**src/rtl/half_narrow_tx.sv**
```systemverilog
// 32-to-16 bit narrowing transmitter. Each accepted word leaves either as one
// narrowed halfword (overflow-checked, optionally saturated) or as two raw halfwords, low first.
module half_narrow_tx #(
   parameter int unsigned SAT   = 0,
   parameter int unsigned CNT_W = 8
) (
   input  logic             clk_i,
   input  logic             rst_i,
   input  logic             in_valid_i,
   output logic             in_ready_o,
   input  logic [31:0]      data_i,
   input  logic             mode_i,
   output logic             out_valid_o,
   input  logic             out_ready_i,
   output logic [15:0]      data_o,
   output logic             last_o,
   output logic             ovf_o,
   output logic [CNT_W-1:0] ovf_cnt_o
);

   typedef enum logic [1:0] {
      ST_EMPTY = 2'd0,
      ST_LO    = 2'd1,
      ST_HI    = 2'd2
   } state_e;

   state_e           state_q;
   logic             valid_q;
   logic             mode_q;
   logic             last_q;
   logic             ovf_q;
   logic [15:0]      data_q;
   logic [15:0]      hi_q;
   logic [CNT_W-1:0] cnt_q;

   logic             accept;
   logic             complete;
   logic             go_hi;
   logic             word_ovf;
   logic [15:0]      first_d;
   logic             last_d;
   logic             ovf_d;

   // Handshake: a word transfers on in_valid_i && in_ready_o, a beat on
   // out_valid_o && out_ready_i. A new word may enter while the last beat leaves.
   assign in_ready_o = !rst_i && (!valid_q || (out_ready_i && last_q));
   assign accept     = in_valid_i && in_ready_o;
   assign complete   = valid_q && out_ready_i;
   assign go_hi      = complete && (state_q == ST_LO) && mode_q;

   // First beat of an incoming word: narrow beats are overflow-checked against sign extension.
   always_comb begin
      word_ovf = (data_i[31:16] != {16{data_i[15]}});
      first_d  = data_i[15:0];
      last_d   = !mode_i;
      ovf_d    = !mode_i && word_ovf;
      if (!mode_i && word_ovf && (SAT != 0)) begin
         first_d = data_i[31] ? 16'h8000 : 16'h7FFF;
      end
   end

   always_ff @(posedge clk_i) begin
      if (rst_i) begin
         state_q <= ST_EMPTY;
         valid_q <= 1'b0;
         mode_q  <= 1'b0;
         last_q  <= 1'b0;
         ovf_q   <= 1'b0;
         data_q  <= 16'h0000;
         hi_q    <= 16'h0000;
         cnt_q   <= '0;
      end else begin
         if (complete && ovf_q && !(&cnt_q)) begin
            cnt_q <= cnt_q + CNT_W'(1);
         end
         // accept can only coincide with an empty slot or the final beat leaving,
         // so it never competes with the LO->HI step.
         if (accept) begin
            state_q <= ST_LO;
            valid_q <= 1'b1;
            mode_q  <= mode_i;
            last_q  <= last_d;
            ovf_q   <= ovf_d;
            data_q  <= first_d;
            hi_q    <= data_i[31:16];
         end else if (go_hi) begin
            state_q <= ST_HI;
            last_q  <= 1'b1;
            ovf_q   <= 1'b0;
            data_q  <= hi_q;
         end else if (complete) begin
            state_q <= ST_EMPTY;
            valid_q <= 1'b0;
            last_q  <= 1'b0;
            ovf_q   <= 1'b0;
            data_q  <= 16'h0000;
         end
      end
   end

   assign out_valid_o = valid_q;
   assign data_o      = data_q;
   assign last_o      = last_q;
   assign ovf_o       = ovf_q;
   assign ovf_cnt_o   = cnt_q;

endmodule

```
**config.mk**
```make
export PLATFORM = ihp-sg13g2
export DESIGN_NAME = half_narrow_tx
export DESIGN_NICKNAME = d
export VERILOG_FILES = /design/src/rtl/half_narrow_tx.sv
export SDC_FILE = /design/constraint.sdc
export NUM_CORES = 1
export LEC_CHECK = 0
export BUFFER_PORTS_ARGS = -buffer_cell sg13g2_buf_4
export CAP_MARGIN = 15
export CORE_UTILIZATION = 35
export CTS_CLUSTER_DIAMETER = 40
export DETAILED_ROUTE_END_ITERATION = 12
export GPL_ROUTABILITY_DRIVEN = 0
export HOLD_SLACK_MARGIN = 0.08
export SYNTH_ARGS = -nofsm -noshare
export SYNTH_HDL_FRONTEND = slang
export SYNTH_SLANG_ARGS = --single-unit
export TNS_END_PERCENT = 50
```
**constraint.sdc**
```tcl
create_clock -name clk_i -period 2.7 [get_ports clk_i]
set_clock_uncertainty 0.2 [all_clocks]
set_input_delay 0.54 -clock clk_i [delete_from_list [all_inputs] [get_ports clk_i]]
set_output_delay 0.54 -clock clk_i [all_outputs]
set_load 0.03 [all_outputs]
```
### Word level (Yosys, flattened, before mapping)

Cells that the tools add are included.

* flip-flop bits (word level): 46
* input port bits: 37
* logic and storage cells: 46

* mux-type cells: 13
* reduce and logical (&&, ||, !) cells: 20
* add/subtract/negate cells: 1
* equal/unequal tests: 3

Operators with widths (number)
* 16-bit 2-to-1 mux: 3
* 16-bit != test: 1
* 1-bit logical AND: 9
* 8-bit by 1-bit adder with 8-bit output (second input constant): 1
* 1-bit 2-to-1 mux: 8
* 8-bit AND reduction: 1
* 1-bit logical NOT: 4
* 2-bit 2-to-1 mux: 2
* 2-bit nonzero test: 2
* 3-bit nonzero test: 1
* 2-bit by 1-bit equality test with 1-bit output (second input constant): 1
* 2-bit != test (second input constant): 1
* 2-bit AND reduction: 1
* 2-bit OR reduction: 1
* 1-bit logical OR: 1

### Depth between registers and ports, before layout

Gate-level depths: netlist of the first run.

* depth after elaboration: 6
* gate-level depth with buffers: 6

### Worst setup path before layout of the first run

No wires, ideal clock.

* path type: input -> output
* start: in out_ready_i
* end: out in_ready_o
* stages on the path: 4
* data required time: 1960 ps
* arrival time: 969 ps
* slack: 991 ps
* cell sequence: nand2_1 > a21o_1 > inv_2 > buf_1

* longest elaborated chain between the ends: 3

Ends and longest elaborated chain
* start: declaration: RTL line 14 `input logic out_ready_i,`
* 1-bit logical AND: RTL line 46 `assign in_ready_o = !rst_i && (!valid_q || (out_ready_i && last_q));`
* 1-bit logical OR: RTL line 46
* 1-bit logical AND: RTL line 46
* end: declaration: RTL line 10 `output logic in_ready_o,`

Every way passes these cells.

### Final worst setup path of the first run

Ends and elaborated chain as after synthesis.

==> results of run 1 <==
## path summary, 6_finish.rpt
path                                         startpoint  slack, ns  depth (start not counted)                      end
worst max register to register      last_o$_SDFFE_PP0P_       1.23                          7   data_o[1]$_SDFFE_PP0P_
worst max-delay path                        out_ready_i       0.86                          5               in_ready_o
worst min-delay path            data_o[10]$_SDFFE_PP0P_       0.09                          2  data_o[10]$_SDFFE_PP0P_
worst min register to register  data_o[10]$_SDFFE_PP0P_       0.09                          2  data_o[10]$_SDFFE_PP0P_
## final cells by class
cell class	count	area, sq um	share of cell area
clock inverter	2	10.9	0.00195
multi-input combinational	168	1750	0.313
tie	46	334	0.0599
timing repair buffer	83	1070	0.192
inverter	5	29.0	0.00521
clock buffer	9	131	0.0235
sequential	46	2250	0.405
## routing by layer
layer | part of all wire | wire length, microns | global-route usage
Metal2 | 0.56 | 4570 | 0.147
Metal3 | 0.43 | 3520 | 0.0875
Metal4 | 0.015 | 125 | 0
Metal5 | 0 | 0 | 0
## logic make-up (layout without fill, tap and decap cells)
| kind of cell | Yosys count | after routing |
|---|---|---|
| other cells | 1 | 46 |
| compound gates | 51 | 51 |
| mux | 17 | 17 |
| flops | 46 | 46 |
| simple gates | 99 | 99 |
| xor+xnor | 1 | 1 |
| buf+inv | 19 | 99 |
## power groups by stage
stage | Clock, uW | Sequential (uW) | Combinational, uW
floorplan | 0 | 1020 | 77.6
global placement | 0 | 1000 | 182
detailed placement | 0 | 1000 | 184
CTS | 280 | 990 | 185
global route | 309 | 992 | 200
finish | 268 | 990 | 183
## cell usage in the layout, fill, tap and decap left out, types with 7 or more instances in the layout
master | synthesis | layout
nand3_1 | 7 | 7
mux2_1 | 17 | 17
a21oi_1 | 10 | 10
nand2_1 | 21 | 21
nor3_1 | 24 | 24
buf_4 | 1 | 73
tiehi | 1 | 46
nor2b_1 | 17 | 17
o21ai_1 | 21 | 21
a22oi_1 | 16 | 16
dfrbpq_1 | 46 | 46
buf_1 | 8 | 19
## tightest hold or removal path: stages, from the launching register on
cell	delay (ns)
dfrbpq_1	0.18
nand2_1	0.04
o21ai_1	0.04
## per-stage QoR
stage	utilization	std cells	setup slack (ns)
floorplan	-	279	0.991
CTS	0.485	359	0.857
global placement	0.473	348	0.885
global route	0.485	359	0.801
finish	0.485	359	0.859
detailed placement	0.473	348	0.840
## state kept, by name, summed over array words and instances (netlist names)
name	cells
data_o	16
hi_q	16
last_o	1
mode_q	1
out_valid_o	1
ovf_cnt_o	8
ovf_o	1
state_q	2
==> flow_metrics.env, run 1 <==
export IMPL_drcViolationCount=0
export IMPL_cts_clk_slew_worst_paths_ns=0.04
export IMPL_pwr_share_clk=0.186
export IMPL_synth_seq_cells=46
export IMPL_cts_root_buf="buf_4"
export IMPL_arrival_ns=1.10
export IMPL_die_h_microns=144
export IMPL_cp_end_kind="output pin"
export IMPL_dpl_hpwl_microns=6800
export IMPL_start_kind="input port"
export IMPL_netlist_area_sq_um=4150
export IMPL_vias=1939
export IMPL_numCtsBuffers=9
export IMPL_cp_num_buf_inv=3
export IMPL_tns_ns=0
export IMPL_core_area_sq_um=11500
export IMPL_path_cells="buf_4 -> nand2_1 -> a21o_1 -> inv_2 -> buf_4"
export IMPL_fmax_mhz=543
export IMPL_fanout_violations=0
export IMPL_finalSetupViolCount=0
export IMPL_status="finished, final reports clean"
export IMPL_final_area_sq_um=5570
export IMPL_fin_crit_sh=0.682
export IMPL_p_leak_uw=0.400
export IMPL_grt_ovfl_total=0
export IMPL_area_growth_pct=34.1
export IMPL_cts_hold_buf=0
export IMPL_routed_wl_microns=8220
export IMPL_slew_headroom=0.899
export IMPL_nNetsFinal=396
export IMPL_cp_max_fo=7
export IMPL_synth_mux_area_frac=0.0743
export IMPL_synthDistinctLibCells=30
export IMPL_h_tree_depth=3
export IMPL_ys_flop_type="dfrbpq_1"
export IMPL_grt_pass1_wl_microns=12900
export IMPL_yosysMostFrequentCell="dfrbpq_1"
export IMPL_avgSynthCellArea_sq_um=17.7
export IMPL_track_usage=0.0569
export IMPL_clock_sinks=46
export IMPL_peakVddDrop_v=0.00343
export IMPL_yosys_area_top_type="dfrbpq_1"
export IMPL_p_sw_uw=251
export IMPL_synth_top_cell_area_share=0.543
export IMPL_worst_path_largest_cell_delay_ns=0.19
export IMPL_fillers=676
export IMPL_portBuffers=64
export IMPL_synth_area_leaders="dfrbpq_1 (54%), mux2_1 (7.4%), nor3_1 (5.2%)"
export IMPL_grt_pass1_vias=1977
export IMPL_ant_nets=0
export IMPL_synth_comb_area_leader="simple AND/OR/NAND/NOR gates"
export IMPL_min_path_type="register to register"
export IMPL_synth_compound_area_frac=0.123
export IMPL_wl_per_cell_microns=22.9
export IMPL_via_per_inst=5.40
export IMPL_post_cts_resize_count=0
export IMPL_cts_setup_buffers=0
export IMPL_drive_above_1_share=0.212
export IMPL_yosys_warnings=1
export IMPL_dr_pass1_iters=4
export IMPL_syn_inst=234
export IMPL_pwr_density_cell_nw_per_um2=259
export IMPL_row_count=28
export IMPL_synthSimpleGateAreaFrac=0.220
export IMPL_placedInstanceArea_sq_um=5430
export IMPL_maxSlewViolCount=0
export IMPL_crit_slowest_cell="a21o_1"
export IMPL_initial_core_util=0.362
export IMPL_clk_latency_ns=0.23
export IMPL_hold_viol=0
export IMPL_synthTopCellsByCount="dfrbpq_1 (46), nor3_1 (24), nand2_1 (21), o21ai_1 (21)"
export IMPL_antenna_found_initial=0
export IMPL_yosysSeqAreaShare=0.543
export IMPL_cts_tree="built"
export IMPL_crit_type="input port to output pin"
export IMPL_ios=65
export IMPL_drt_iter0_drc=155
export IMPL_rsz0062_at_grt="no"
export IMPL_tightest_slew_ns=0.253
export IMPL_clock_path_buffers=2
export IMPL_die_w_microns=144
export IMPL_synth_xor_area_share=0.00350
export IMPL_tap_cells=0
export IMPL_pwr_share_comb=0.127
export IMPL_crit_path_frequent_cell="buf_4"
export IMPL_p_int_uw=1190
export IMPL_num_antenna_cells=0
export IMPL_cap_violations=0
export IMPL_switching_share=0.174
export IMPL_fin_crit_ns=1.84
export IMPL_die_area_sq_um=20700
export IMPL_seqPwrFrac=0.687
export IMPL_grt_max_degree=9
export IMPL_power_uw=1440
export IMPL_crit_required_ns=1.96
export IMPL_whs_ns=0.0897
export IMPL_cp_top_family="buffers and inverters"
Note: power is estimated with default switching activity, not from simulation.
==> inputs of run 2 (changes only) <==
clock period = 1.8 ns   (was 2.7 ns; I/O delays follow)
==> run 2 against run 1 <==
Design area decreased by 0.13%. Clock-buffer cell count unchanged. Critical path type is now register to output pin. Hold slack got worse by 0.0012 ns. Highest routed layer unchanged. Critical path depth decreased by 1. Routed wire length increased by 1.1%.
==> flow_metrics.env, run 2 (synthesized netlist as in run 1, its figures left out) <==
export IMPL_start_kind="register"
export IMPL_arrival_ns=0.95
export IMPL_fin_crit_ns=1.51
export IMPL_cts_hold_buf=0
export IMPL_peakVddDrop_v=0.00380
export IMPL_fmax_mhz=662
export IMPL_antenna_found_initial=0
export IMPL_finalSetupViolCount=0
export IMPL_min_path_cells=2
export IMPL_cts_tree="built"
export IMPL_final_util=0.485
export IMPL_tap_cells=0
export IMPL_ant_nets=0
export IMPL_die_w_microns=144
export IMPL_ios=65
export IMPL_cts_setup_buffers=0
export IMPL_hp_start="data_o[10]$_SDFFE_PP0P_"
export IMPL_r2r_end="hi_q[2]$_SDFFE_PP0P_"
export IMPL_status="finished, final reports clean"
export IMPL_p_leak_uw=0.393
export IMPL_dpl_hpwl_microns=6620
export IMPL_regArea_sq_um=2250
export IMPL_whs_ns=0.0885
export IMPL_clock_sinks=46
export IMPL_crit_type="register to output pin"
export IMPL_portBuffers=64
export IMPL_dr_wl_metal4_microns=72
export IMPL_wl_per_cell_microns=23.2
export IMPL_pwr_density_cell_nw_per_um2=391
export IMPL_final_common_cell="buf_4"
export IMPL_fin_crit_sh=0.840
export IMPL_fanout_violations=0
export IMPL_multiInputGateArea_sq_um=1750
export IMPL_die_area_sq_um=20700
export IMPL_post_cts_resize_count=0
export IMPL_highest_layer="Metal4"
export IMPL_tightest_slew_ns=0.242
export IMPL_die_h_microns=144
export IMPL_hold_end="data_o[10]$_SDFFE_PP0P_"
export IMPL_grt_pass1_vias=1989
export IMPL_numCtsBuffers=9
export IMPL_drt_iter0_drc=115
export IMPL_worstRegToRegCells=5
export IMPL_tns_ns=0
export IMPL_grt_max_degree=9
export IMPL_routed_wl_microns=8310
export IMPL_regToRegStartpoint="out_valid_o$_SDFFE_PP0P_"
export IMPL_wl_metal3_microns=3490
export IMPL_clock_path_buffers=2
export IMPL_wl_metal2_microns=4750
export IMPL_crit_slowest_cell="dfrbpq_1"
export IMPL_drive_above_1_share=0.212
export IMPL_grt_ovfl_total=0
export IMPL_cts_clk_slew_worst_paths_ns=0.05
export IMPL_placedInstanceArea_sq_um=5420
export IMPL_area_growth_pct=33.9
export IMPL_cts_root_buf="buf_4"
export IMPL_drcViolationCount=0
export IMPL_num_antenna_cells=0
export IMPL_track_usage=0.0556
export IMPL_grt_pass1_wl_microns=12600
export IMPL_final_area_sq_um=5560
export IMPL_hold_viol=0
export IMPL_rsz0062_at_grt="no"
export IMPL_row_count=28
export IMPL_cp_end_kind="output pin"
export IMPL_h_tree_depth=3
export IMPL_cp_max_fo=8
export IMPL_vias=1922
export IMPL_worst_path_largest_cell_delay_ns=0.23
export IMPL_min_path_type="register to register"
export IMPL_initial_core_util=0.362
export IMPL_crit_required_ns=1.24
export IMPL_core_area_sq_um=11500
export IMPL_power_uw=2170
export IMPL_dr_pass1_iters=4
export IMPL_via_per_inst=5.37
export IMPL_maxSlewViolCount=0
export IMPL_nNetsFinal=395
export IMPL_reg2reg_slack_ns=0.45
export IMPL_clk_latency_ns=0.23
export IMPL_layout_common_cells="buf_4 (73), dfrbpq_1 (46), tiehi (46)"
export IMPL_path_cells="nand2_1 -> a21o_1 -> inv_2 -> buf_4"
export IMPL_cap_violations=0
export IMPL_fillers=706
export IMPL_slew_headroom=0.903
-- run 2: per-stage QoR --
| stage | cells | setup slack (ns) |
|---|---|---|
| finish | 358 | 0.288 |
| global route | 358 | 0.211 |
| CTS | 358 | 0.282 |
| detailed placement | 347 | 0.265 |
| global placement | 347 | 0.293 |
| floorplan | 279 | 0.451 |
-- run 2: power breakdown --
part           switching [uW]  internal (uW)
clock network             228            187
registers                20.4           1460
logic                     141            134
total                     390           1780
-- run 2: layout make-up --
class,instances,share of cell area
Timing Repair Buffer,82,0.190
Clock buffer,9,0.0235
Multi-Input combinational cell,168,0.314
Inverter,5,0.00522
Sequential cell,46,0.405
Clock inverter,2,0.00196
Tie cell,46,0.0600
-- run 2: routing by layer --
metal / vias up / GRT usage
Metal5: - / 0
Metal4: 0 / 0
Metal3: 29 / 0.0854
Metal2: 815 / 0.144
Metal1: 1078 / -
-- run 2: critical path, delay by kind of cell (launching register included) --
family / cells / cell delay, ns
compound gates: 1 / 0.18
buf+inv: 2 / 0.24
flops: 1 / 0.23
simple gates: 1 / 0.06
-- run 2: how the worst max path moves through the flow --
stage                             start                   end  slack [ns]
floorplan                   out_ready_i            in_ready_o        0.45
global placement            out_ready_i  hi_q[1]$_SDFFE_PP0P_        0.29
detailed placement          out_ready_i  hi_q[2]$_SDFFE_PP0P_        0.27
CTS                 last_o$_SDFFE_PP0P_            in_ready_o        0.28
global route        last_o$_SDFFE_PP0P_            in_ready_o        0.21
finish              last_o$_SDFFE_PP0P_            in_ready_o        0.29
==> inputs of run 3 (changes only) <==
ABC_AREA = 1   (was unset)
clock period = 1.27 ns   (was 1.8 ns; I/O delays follow)
==> run 3 against run 2 <==
The flow now finishes with violations (setup timing). Utilization is 9.4 points higher. Synthesized cell count is 17% higher. Routed wire length is 14% higher. Critical path depth is 1 higher. Global-route usage is 0.58 points higher. Sequential power is 42% higher. Critical path type unchanged. Largest power group unchanged.
==> flow_metrics.env, run 3 <==
export IMPL_die_w_microns=146
export IMPL_hold_viol=0
export IMPL_p_int_uw=2600
export IMPL_cap_violations=0
export IMPL_drcViolationCount=0
export IMPL_cp_max_fo=2
export IMPL_synth_comb_area_leader="simple AND/OR/NAND/NOR gates"
export IMPL_synthTopCellsByCount="nand2_1 (69), dfrbpq_1 (46), a21oi_1 (31), nand3_1 (22), nor2_1 (21)"
export IMPL_clock_sinks=46
export IMPL_num_antenna_cells=0
export IMPL_whs_ns=0.0896
export IMPL_maxSlewViolCount=0
export IMPL_synthDistinctLibCells=27
export IMPL_arrival_ns=0.83
export IMPL_synth_compound_area_frac=0.0941
export IMPL_start_kind="register"
export IMPL_yosys_area_top_type="dfrbpq_1"
export IMPL_yosysSeqAreaShare=0.524
export IMPL_p_sw_uw=568
export IMPL_dr_pass1_iters=4
export IMPL_min_path_cells=2
export IMPL_yosys_warnings=1
export IMPL_fanout_violations=0
export IMPL_crit_required_ns=0.82
export IMPL_layout_common_cells="buf_4 (74), nand2_1 (55), tiehi (46)"
export IMPL_fin_crit_sh=1.01
export IMPL_cts_tree="built"
export IMPL_wl_per_cell_microns=20.6
export IMPL_reg2reg_slack_ns=0.02
export IMPL_grt_ovfl_total=0
export IMPL_portBuffers=64
export IMPL_nNetsFinal=499
export IMPL_p_leak_uw=0.362
export IMPL_slew_headroom=0.933
export IMPL_fin_crit_ns=1.28
export IMPL_avgSynthCellArea_sq_um=15.8
export IMPL_drive_above_1_share=0.292
export IMPL_violations="setup timing"
export IMPL_final_common_cell="buf_4"
export IMPL_grt_max_degree=9
export IMPL_status="finished with violations"
export IMPL_ys_flop_type="dfrbpq_1"
export IMPL_power_uw=3160
export IMPL_synth_area_leaders="dfrbpq_1 (52%), nand2_1 (12%), a21oi_1 (6.5%)"
export IMPL_area_growth_pct=57.1
export IMPL_core_area_sq_um=11700
export IMPL_initial_core_util=0.368
export IMPL_rsz0062_at_grt="yes"
export IMPL_grt_pass1_vias=2334
export IMPL_yosysMostFrequentCell="nand2_1"
export IMPL_grt_pass1_wl_microns=14700
export IMPL_tap_cells=0
export IMPL_switching_share=0.180
export IMPL_synth_top_cell_area_share=0.524
export IMPL_vias=2260
export IMPL_routed_wl_microns=9510
export IMPL_worstRegToRegCells=11
export IMPL_pwr_share_comb=0.149
export IMPL_synthSimpleGateAreaFrac=0.275
export IMPL_via_per_inst=4.89
export IMPL_hp_start="data_o[13]$_SDFFE_PP0P_"
export IMPL_crit_type="register to output pin"
export IMPL_drt_iter0_drc=178
export IMPL_worst_path_largest_cell_delay_ns=0.20
export IMPL_die_h_microns=146
export IMPL_synth_seq_cells=46
export IMPL_cts_root_buf="buf_4"
export IMPL_numCtsBuffers=9
export IMPL_finalSetupViolCount=1
export IMPL_cp_end_kind="output pin"
export IMPL_row_count=28
export IMPL_min_path_type="register to register"
export IMPL_ant_nets=0
export IMPL_clk_latency_ns=0.23
export IMPL_dpl_hpwl_microns=7250
export IMPL_r2r_end="data_o[15]$_SDFFE_PP0P_"
export IMPL_syn_inst=273
export IMPL_synth_xor_area_share=0.0135
export IMPL_tightest_slew_ns=0.167
export IMPL_hold_end="data_o[13]$_SDFFE_PP0P_"
export IMPL_peakVddDrop_v=0.00358
export IMPL_netlist_area_sq_um=4300
export IMPL_ios=65
export IMPL_pwr_density_cell_nw_per_um2=468
export IMPL_worst_slack_ns=-0.0109
export IMPL_antenna_found_initial=0
export IMPL_clock_path_buffers=2
export IMPL_crit_slowest_cell="dfrbpq_2"
export IMPL_track_usage=0.0614
export IMPL_die_area_sq_um=21300
export IMPL_path_cells="inv_2 -> o21ai_1 -> buf_1 -> and2_2 -> buf_8"
export IMPL_pwr_share_clk=0.187
export IMPL_cts_clk_slew_worst_paths_ns=0.04
export IMPL_h_tree_depth=3
export IMPL_regToRegStartpoint="last_o$_SDFFE_PP0P_"
export IMPL_synth_mux_area_frac=0
export IMPL_fmax_mhz=781
export IMPL_seqPwrFrac=0.664
## run 3: cell count changes after synthesis, moves of 9 or more
cell	previous run	this run
o21ai_1	21	12
nor2_1	5	21
nand3_1	7	22
inv_1	4	17
nand2_1	21	69
a22oi_1	16	0
mux2_1	17	0
a21oi_1	10	31
nor2b_1	17	2
nor3_1	24	7
## run 3: cell type report
class                   count  area, sq um
inverters                  20          129
fillers                   642         4930
clock inverters             2         10.9
repair buffers            148         2160
clock buffers               9          131
tie cells                  46          334
flip-flops and latches     46         2260
multi-input cells         191         1740
## run 3: how the worst max path moves through the flow
stage                        start                   end  slack, ns  cells past startpoint
2_1_floorplan                rst_i            in_ready_o       0.01                      4
3_3_place_gp           out_ready_i  hi_q[0]$_SDFFE_PP0P_      -0.02                      9
3_5_place_dp           out_ready_i  hi_q[4]$_SDFFE_PP0P_      -0.06                      9
4_1_cts        last_o$_SDFFE_PP0P_            in_ready_o      -0.02                      5
5_1_grt        last_o$_SDFFE_PP0P_            in_ready_o      -0.11                      5
6_report       last_o$_SDFFE_PP0P_            in_ready_o      -0.01                      5
## run 3: routing by layer
metal	up-vias	share of wire	wire, microns	GRT usage
Metal1	1273	-	-	-
Metal2	956	0.59	5590	0.170
Metal3	31	0.39	3750	0.0865
Metal4	0	0.017	159	0
Metal5	-	0	0	0
## run 3: power groups by stage
stage | clock (uW) | sequential, uW | combinational [uW]
floorplan | 0 | 2150 | 150
global placement | 0 | 2120 | 349
detailed placement | 0 | 2120 | 355
CTS | 610 | 2100 | 426
global route | 665 | 2110 | 511
finish | 592 | 2100 | 471
## run 3: metrics by stage
stage / utilization / cells / TNS (ns) / setup WS (ns) / area [sq um]
global placement: 0.491 / 409 / -0.214 / -0.0212 / 5740
global route: 0.578 / 462 / -1.89 / -0.106 / 6760
detailed placement: 0.491 / 409 / -0.664 / -0.0648 / 5740
finish: 0.578 / 462 / -0.0109 / -0.0109 / 6760
CTS: 0.552 / 455 / -0.0302 / -0.0245 / 6440
floorplan: - / 318 / 0 / 0.0132 / 4630
## run 3: critical path: cells and delay by family, from the launching register on
family / cells / cell delay [ns]
AOI/OAI and AO/OA: 1 / 0.10
buffers and inverters: 3 / 0.20
DFF: 1 / 0.20
and+or+nand+nor: 1 / 0.10
## run 3: cell families (layout without fill, tap and decap cells)
group / Yosys count / in the layout
flip-flops: 46 / 46
XOR/XNOR: 4 / 4
AO/OA/AOI/OAI: 44 / 44
other: 1 / 46
AND/OR/NAND/NOR: 143 / 143
buffers and inverters: 35 / 179
## run 3: repair_timing
item                                   4_1_cts  5_1_grt
setup buffers                                2        7
hold buffers                                33        0
endpoints found under the hold margin       34        0
setup endpoints to repair                    1       34
pin swaps                                    1       10
resized for setup                            2       44
